--- config.mk ---
export PLATFORM = asap7
export DESIGN_NAME = apb_uart_master
export DESIGN_NICKNAME = d
export VERILOG_FILES = /design/src/rtl/apb_uart_master.sv
export SDC_FILE = /design/constraint.sdc
export NUM_CORES = 1
export LEC_CHECK = 0
export BUFFER_PORTS_ARGS = -buffer_cell BUFx4_ASAP7_75t_R
export CORE_MARGIN = 0.5
export CORE_UTILIZATION = 40
export CORNER = WC
export CTS_CLUSTER_DIAMETER = 50
export CTS_CLUSTER_SIZE = 30
export DETAILED_ROUTE_END_ITERATION = 6
export HOLD_SLACK_MARGIN = 2.0
export PLACE_DENSITY = 0.64
export SLEW_MARGIN = 20
export SYNTH_ARGS = -nofsm -noshare
export SYNTH_HDL_FRONTEND = slang
export SYNTH_SLANG_ARGS = --single-unit
--- constraint.sdc ---
# times in ps, capacitances in fF
create_clock -name PCLK -period 790 [get_ports PCLK]
set_clock_uncertainty 15 [all_clocks]
set_input_delay 158 -clock PCLK [delete_from_list [all_inputs] [get_ports PCLK]]
set_output_delay 158 -clock PCLK [all_outputs]
set_load 5 [all_outputs]
--- src/rtl/apb_uart_master.sv ---
// apb_uart_master
// Turns a valid/ready command into one APB3 transfer towards the UART slave
// and hands back read data plus a timeout flag on a valid/ready response.
//
// state  | meaning
// -------+------------------------------------------------------------
// IDLE   | waiting for a command; req_ready high
// SETUP  | APB setup phase (PSEL=1, PENABLE=0), exactly one cycle
// ACCESS | APB access phase, waiting for PREADY or the timeout
// RESP   | response held on rsp_* until rsp_ready
module apb_uart_master #(
    parameter int TIMEOUT = 16,
    parameter int ADDR_W  = 32,
    parameter int DATA_W  = 32
) (
    input  logic              PCLK,
    input  logic              PRESETn,
    input  logic              req_valid,
    output logic              req_ready,
    input  logic              req_write,
    input  logic [ADDR_W-1:0] req_addr,
    input  logic [DATA_W-1:0] req_wdata,
    output logic              rsp_valid,
    input  logic              rsp_ready,
    output logic [DATA_W-1:0] rsp_rdata,
    output logic              rsp_err,
    output logic [ADDR_W-1:0] PADDR,
    output logic              PSEL,
    output logic              PENABLE,
    output logic              PWRITE,
    output logic [DATA_W-1:0] PWDATA,
    input  logic [DATA_W-1:0] PRDATA,
    input  logic              PREADY
);

    localparam logic [1:0] S_IDLE   = 2'd0;
    localparam logic [1:0] S_SETUP  = 2'd1;
    localparam logic [1:0] S_ACCESS = 2'd2;
    localparam logic [1:0] S_RESP   = 2'd3;

    // A zero TIMEOUT still needs a 1-bit counter to keep the logic legal.
    localparam int CNT_W = (TIMEOUT > 0) ? $clog2(TIMEOUT + 1) : 1;
    localparam logic [CNT_W-1:0] CNT_MAX  = CNT_W'(TIMEOUT);
    localparam logic [CNT_W-1:0] CNT_LAST = CNT_W'((TIMEOUT > 0) ? TIMEOUT - 1 : 0);
    localparam logic             TO_EN    = (TIMEOUT != 0);

    logic [1:0]        state_q, state_d;
    logic              psel_q, psel_d;
    logic              penable_q, penable_d;
    logic              pwrite_q, pwrite_d;
    logic [ADDR_W-1:0] paddr_q, paddr_d;
    logic [DATA_W-1:0] pwdata_q, pwdata_d;
    logic              rsp_valid_q, rsp_valid_d;
    logic [DATA_W-1:0] rsp_rdata_q, rsp_rdata_d;
    logic              rsp_err_q, rsp_err_d;
    logic [CNT_W-1:0]  cnt_q, cnt_d;
    logic              timeout_hit;

    // The cycle that would take the counter to TIMEOUT is the last one allowed.
    assign timeout_hit = TO_EN && (cnt_q == CNT_LAST);

    // Next-state and output register computation for the transfer FSM.
    always_comb begin
        state_d     = state_q;
        psel_d      = psel_q;
        penable_d   = penable_q;
        pwrite_d    = pwrite_q;
        paddr_d     = paddr_q;
        pwdata_d    = pwdata_q;
        rsp_valid_d = rsp_valid_q;
        rsp_rdata_d = rsp_rdata_q;
        rsp_err_d   = rsp_err_q;
        cnt_d       = cnt_q;
        case (state_q)
            S_IDLE: begin
                if (req_valid) begin
                    paddr_d   = req_addr;
                    pwrite_d  = req_write;
                    pwdata_d  = req_wdata;
                    psel_d    = 1'b1;
                    penable_d = 1'b0;
                    state_d   = S_SETUP;
                end
            end
            S_SETUP: begin
                penable_d = 1'b1;
                cnt_d     = '0;
                state_d   = S_ACCESS;
            end
            S_ACCESS: begin
                if (PREADY) begin
                    // A completion in the same cycle as the timeout still wins.
                    psel_d      = 1'b0;
                    penable_d   = 1'b0;
                    rsp_rdata_d = pwrite_q ? '0 : PRDATA;
                    rsp_err_d   = 1'b0;
                    rsp_valid_d = 1'b1;
                    state_d     = S_RESP;
                end else begin
                    if (cnt_q != CNT_MAX) begin
                        cnt_d = cnt_q + CNT_W'(1);
                    end
                    if (timeout_hit) begin
                        psel_d      = 1'b0;
                        penable_d   = 1'b0;
                        rsp_rdata_d = '0;
                        rsp_err_d   = 1'b1;
                        rsp_valid_d = 1'b1;
                        state_d     = S_RESP;
                    end
                end
            end
            S_RESP: begin
                if (rsp_ready) begin
                    rsp_valid_d = 1'b0;
                    state_d     = S_IDLE;
                end
            end
            default: begin
                state_d = S_IDLE;
            end
        endcase
    end

    // State and output registers; reset clears the bus strobes immediately.
    always_ff @(posedge PCLK or negedge PRESETn) begin
        if (!PRESETn) begin
            state_q     <= S_IDLE;
            psel_q      <= 1'b0;
            penable_q   <= 1'b0;
            pwrite_q    <= 1'b0;
            paddr_q     <= '0;
            pwdata_q    <= '0;
            rsp_valid_q <= 1'b0;
            rsp_rdata_q <= '0;
            rsp_err_q   <= 1'b0;
            cnt_q       <= '0;
        end else begin
            state_q     <= state_d;
            psel_q      <= psel_d;
            penable_q   <= penable_d;
            pwrite_q    <= pwrite_d;
            paddr_q     <= paddr_d;
            pwdata_q    <= pwdata_d;
            rsp_valid_q <= rsp_valid_d;
            rsp_rdata_q <= rsp_rdata_d;
            rsp_err_q   <= rsp_err_d;
            cnt_q       <= cnt_d;
        end
    end

    assign req_ready = (state_q == S_IDLE);
    assign PSEL      = psel_q;
    assign PENABLE   = penable_q;
    assign PWRITE    = pwrite_q;
    assign PADDR     = paddr_q;
    assign PWDATA    = pwdata_q;
    assign rsp_valid = rsp_valid_q;
    assign rsp_rdata = rsp_rdata_q;
    assign rsp_err   = rsp_err_q;

endmodule

==> summary.txt, run 1 <==
Max-Cap Viols -> 0
Setup_tns -> 0 ps
IO buf count -> 203
Critical Path Max Stage Delay -> 150 ps
Antenna Cells -> 0
Vias -> 5049
Drt via density -> 5.94
# hold bufs at CTS -> 0
GR Overflow Total -> 0
Row count -> 48
DR WL M3 -> 691 um
Final setup vio count -> 0
Final count of pins violating max slew -> 0
RePlAce Congestion -> 0.549
Critical path's top delay family -> flip-flops
Worst min-delay path category -> in2async
Power per cell area -> 6590 mW/mm^2
Final period util -> 0.674
Compound-Gate Fraction of Synth Area -> 0.177
Clk pin slew, worst setup/hold paths -> 47 ps
Final Cell Area -> 97.3 um^2
Layout area overhead -> 43.0%
Post-Synthesis Cells -> 444
Fin nets -> 851
Largest family of logic cells by synthesized area -> compound AO/OA/AOI/OAI gates
Post-synthesis adder-cell area fraction -> 0
Yosys warning count -> 1
Crit. End Element -> output port
CTS tree -> done
Post-synthesis xor/xnor area fraction -> 0
Largest net degree at the start of global routing -> 70
Dpl cell area -> 94.7 um^2
1st-iter DRT viols -> 90
Critical Path RT -> 617 ps
Post-Syn Area per Cell -> 0.153 um^2
Worst setup SP type -> flip-flop
Ys flop type -> DFFASRHQNx1
Crit path time final -> 532 ps
Multi-input gate area in the final layout -> 20.3 um^2
Vias in the first global route -> 5007
Cts bufs inserted -> 9
Detailed Place HPWL -> 1.13 mm
TritonRoute pass-1 iters -> 4
CTS Sinks -> 108
Clock Path Buffers -> 2
Post-Route WL -> 1.49 mm
Total core area -> 168 um^2
Synth Register Bits -> 108
RSZ-0062 raised after global routing -> no
M4 routed wirelength -> 151 um
Asr flop ratio synth -> 1.00
Fmax -> 1.88 GHz
Commonest cells after routing, fill and taps aside -> BUFx4, DFFASRHQNx1, TIEHIx1, INVx1, AO21x1
Post-Syn Area -> 68.1 um^2
Commonest non-fill, non-tap cell in the layout -> BUFx4
Detail Route Antenna Nets -> 0
CP Data Arrival Time -> 359 ps
Total global routing track utilization -> 0.0946
Residual DRC count -> 0
Post-synthesis simple-gate area fraction -> 0.121
FF+latch area -> 40.9 um^2
Wire length per cell -> 1.75 um
Crit path kind -> reg2out
Starting Density -> 0.405
Count of cell types in the netlist -> 31
DIE HEIGHT -> 14.0 um
Final Hold Viols -> 0
Global-route wire length before repair -> 2.35 mm
Worst Max-Slew Pin Slew -> 181 ps
CP Max Fanout -> 9
Fill cells -> 966
H-tree levels -> 3
Status -> finished clean
Worst-skew pair later-pin latency -> 97 ps
Share of layout cells above drive strength 1 -> 0.438
Die X -> 14.0 um
Root buffer selected by CTS -> BUFx4
DRT M2 WL -> 500 um
Setup Fix Bufs, Post-CTS -> 0
Critical path buffers and inverters -> 1
Worst-path cell chain -> AND2x4 > BUFx4
Seq/Total Area, Yosys -> 0.602
Die ar. -> 197 um^2
CTS resizes -> 0
Max VDD drop -> 1620 uV
Slew HR -> 0.434
IO Pins -> 204
CP max-delay cell -> DFFASRHQNx1
Leak pwr -> 1060 nW
[logic make-up (layout without fill, tap and decap cells)]
kind of cell           count (synthesis)  after routing
buffers and inverters                133            336
AOI/OAI and AO/OA                    112            112
DFF                                  108            108
and+or+nand+nor                       90             90
other                                  1            108
[area by class of cell]
| type | instances | share of cell area |
|---|---|---|
| flip-flops and latches | 108 | 0.421 |
| clock buffers | 11 | 0.0130 |
| inverters | 108 | 0.0490 |
| multi-input cells | 202 | 0.208 |
| clock inverters | 5 | 0.00434 |
| well taps | 96 | 0.0288 |
| tie cells | 108 | 0.0485 |
| repair buffers | 212 | 0.227 |
[path summary, 6_finish.rpt]
| path | cells after the start | slack, ps | from | endpoint |
|---|---|---|---|---|
| setup reg to reg | 5 | 301 | cnt_q[0] | state_q[0] |
| setup / recovery | 2 | 258 | state_q[1] | req_ready |
| hold / removal | 1 | 39 | PRESETn | rsp_rdata[6] |
| min in group PCLK | 2 | 70 | PREADY | rsp_err |
| max in group asynchronous | 3 | 553 | PRESETn | PWDATA[15] |
| hold reg to reg | 1 | 76 | rsp_err | rsp_err |
[synth_stat cells (2+ instances only)]
cell	n	area, um^2
BUFx3	11	0.962
NOR2x1	2	0.175
OR4x1	3	0.306
AO22x2	28	4.08
AND2x4	2	0.292
AO21x1	68	5.95
AOI21x1	3	0.350
AND2x2	65	5.69
BUFx2	13	0.948
OAI21x1	3	0.350
AO32x1	2	0.233
NAND2x1	5	0.437
AND3x1	2	0.175
INVx1	106	4.64
AO22x1	4	0.525
OR3x1	5	0.437
DFFASRHQNx1	108	40.9
[power by group]
part	switching, mW	total (mW)	internal, mW
Clock	0.0408	0.0662	0.0253
Combinational	0.195	0.354	0.159
Sequential	0.0214	0.221	0.199
[stage by stage]
stage	hold WS [ps]	std cells	total power [mW]	utilization	worst slack, ps
2_1_floorplan	68.6	551	0.459	-	389
3_3_place_gp	73.6	830	0.575	0.564	279
3_5_place_dp	75.5	830	0.578	0.564	276
4_1_cts	65.3	846	0.643	0.574	254
5_1_grt	29.5	850	0.664	0.580	243
6_report	38.8	850	0.641	0.580	258
[metal layers]
| layer | GRT usage | part of all wire |
|---|---|---|
| M2 | 0.201 | 0.34 |
| M3 | 0.173 | 0.47 |
| M4 | 0.0381 | 0.10 |
| M5 | 0.0595 | 0.096 |
| M6 | 0 | 0 |
| M7 | 0 | 0 |
[flip-flops by register name (all words and copies together) (netlist names)]
| register | count |
|---|---|
| PADDR | 32 |
| PENABLE | 1 |
| PSEL | 1 |
| PWDATA | 32 |
| PWRITE | 1 |
| cnt_q | 5 |
| rsp_err | 1 |
| rsp_rdata | 32 |
| rsp_valid | 1 |
| state_q | 2 |
Note: power is estimated with default switching activity, not from simulation.
==> run 2: changes to the inputs <==
Settings changed: PLACE_DENSITY 0.64 to 0.66.
Clock period 790 ps to 460 ps, I/O delays scaled along.
==> run 2 against run 1 <==
Effect of this change:
- wire length fell by 0.13%
- sequential cell count did not move
- total power rose by 74%
- core utilization rose by 0.61 points
- combinational power rose by 75%
- global-route usage rose by 0.13 points
- critical path type unchanged
- die area did not move
==> summary.txt, run 2 (synthesis gave the netlist of run 1 again) <==
Commonest non-fill, non-tap cell in the layout -> BUFx4
Vias -> 5043 (-0.12%)
Reg2Reg Launch Point -> state_q[0]
Final setup vio count -> 0 (unchanged)
Total global routing track utilization -> 0.0958 (+0.00127)
IO Pins -> 204 (unchanged)
GR Overflow Total -> 0 (unchanged)
Final Hold Viols -> 0 (unchanged)
Cts bufs inserted -> 9 (unchanged)
Final hold slack -> 8.98 ps (-29.8 ps)
CP Max Fanout -> 7 (-2)
Slew HR -> 0.396 (-0.0381)
CP Data Arrival Time -> 331 ps (-29 ps)
Power per cell area -> 11300 mW/mm^2 (+72%)
Crit path kind -> reg2out
Worst Setup SP -> state_q[0]
Crit. End Element -> output port
Crit path time final -> 438 ps
Worst min-delay path category -> in2reg
Die ar. -> 197 um^2 (unchanged)
Detailed Place HPWL -> 1.15 mm (+2.4%)
Non-Filler Instances -> 864 (+1.6%)
Share of layout cells above drive strength 1 -> 0.448 (+0.0103)
Max-Cap Viols -> 0 (unchanged)
Worst-skew pair later-pin latency -> 98 ps (about the same)
Status -> finished clean
CTS Sinks -> 108 (unchanged)
Largest net degree at the start of global routing -> 50 (-29%)
TritonRoute pass-1 iters -> 2 (-2)
Worst setup SP type -> flip-flop
Placed insts -> 840 (+1.2%)
Antenna Cells -> 0 (unchanged)
Clock Path Buffers -> 2 (unchanged)
DIE HEIGHT -> 14.0 um (unchanged)
Post-Route WL -> 1.48 mm (-0.13%)
Worst-path cell chain -> AND2x4 > BUFx4
Leak pwr -> 1070 nW (+1.0%)
Critical Path RT -> 353 ps (-264 ps)
1st-iter DRT viols -> 96 (+6.7%)
Final count of pins violating max slew -> 0 (unchanged)
Fin nets -> 865 (+1.6%)
CTS tree -> done
Setup_tns -> 0 ps (unchanged)
Final period util -> 0.951
Crit path to -> req_ready
Row count -> 48 (unchanged)
Vias in the first global route -> 5093 (+1.7%)
FF-to-FF End -> rsp_rdata[31]
CP max-delay cell -> DFFASRHQNx1
Die X -> 14.0 um (unchanged)
Layout area overhead -> 44.5%
RePlAce Congestion -> 0.550 (about the same)
R2R depth -> 4 (-1)
Worst Max-Slew Pin Slew -> 193 ps (+12.2 ps)
Critical Path Max Stage Delay -> 129 ps (-21 ps)
IO buf count -> 203 (unchanged)
Global-route wire length before repair -> 2.40 mm (+2.1%)
Max VDD drop -> 2640 uV (+63%)
Wire length per cell -> 1.72 um (-1.8%)
Setup slack, reg-to-reg -> 41 ps (-260 ps)
Total core area -> 168 um^2 (unchanged)
Root buffer selected by CTS -> BUFx4
Clk pin slew, worst setup/hold paths -> 50 ps (+3 ps)
Core Util, Final -> 0.586 (+0.00608)
Drt via density -> 5.84 (-1.7%)
Fmax -> 2.28 GHz
Detail Route Antenna Nets -> 0 (unchanged)
RSZ-0062 raised after global routing -> no
Commonest cells after routing, fill and taps aside -> BUFx4, DFFASRHQNx1, TIEHIx1, INVx1, AO21x1
H-tree levels -> 3 (unchanged)
Starting Density -> 0.405 (unchanged)
CTS resizes -> 0 (unchanged)
Residual DRC count -> 0 (unchanged)
run 2: power breakdown:
| part | total [mW] | internal [mW] | switching [mW] |
|---|---|---|---|
| logic | 0.620 | 0.278 | 0.342 |
| registers | 0.373 | 0.342 | 0.0311 |
| clock network | 0.121 | 0.0465 | 0.0747 |
run 2: per-stage QoR:
step	setup WS, ps	area [um^2]	total power, mW
floorplan	81.1	72.7	0.787
global placement	61.8	95.7	0.994
detailed placement	52.8	95.7	0.998
CTS	5.03	97.8	1.12
global route	7.62	98.4	1.15
finish	22.3	98.4	1.11
run 2: final cells by class:
class / instances / area (um^2)
fill: 921 / 69.6
sequential: 108 / 40.9
timing repair buffer: 226 / 22.8
multi-input combinational: 202 / 20.3
inverter: 108 / 4.77
tie: 108 / 4.72
tap: 96 / 2.80
clock buffer: 11 / 1.30
clock inverter: 5 / 0.729
run 2: worst min-delay path by stage:
stage,startpoint,end,slack [ps],cells past startpoint
after floorplan,PRESETn,PADDR[0],49,0
after global placement,rsp_err,rsp_err,75,1
after detailed placement,rsp_err,rsp_err,75,1
after CTS,PRESETn,PADDR[13],4,1
after global routing,PRDATA[16],rsp_rdata[16],2,2
final,PRDATA[13],rsp_rdata[13],9,2
run 2: repair_timing:
item | CTS | global route
hold endpoints to repair | 1 | 9
setup buffers | 0 | 3
endpoints found under the setup margin | 0 | 1
hold buffers | 1 | 4
run 2: routing by layer:
metal,GRT usage,up-vias,routed length [um]
M1,-,1903,-
M2,0.207,2634,512
M3,0.185,360,718
M4,0.0345,146,144
M5,0.0474,0,108
M6,0,0,0
M7,0,-,0
run 2: critical path, delay by kind of cell, from the launching register on:
kind | cells | cell delay (ps)
buffers and inverters | 1 | 50
flip-flops | 1 | 129
AND/OR/NAND/NOR | 1 | 52
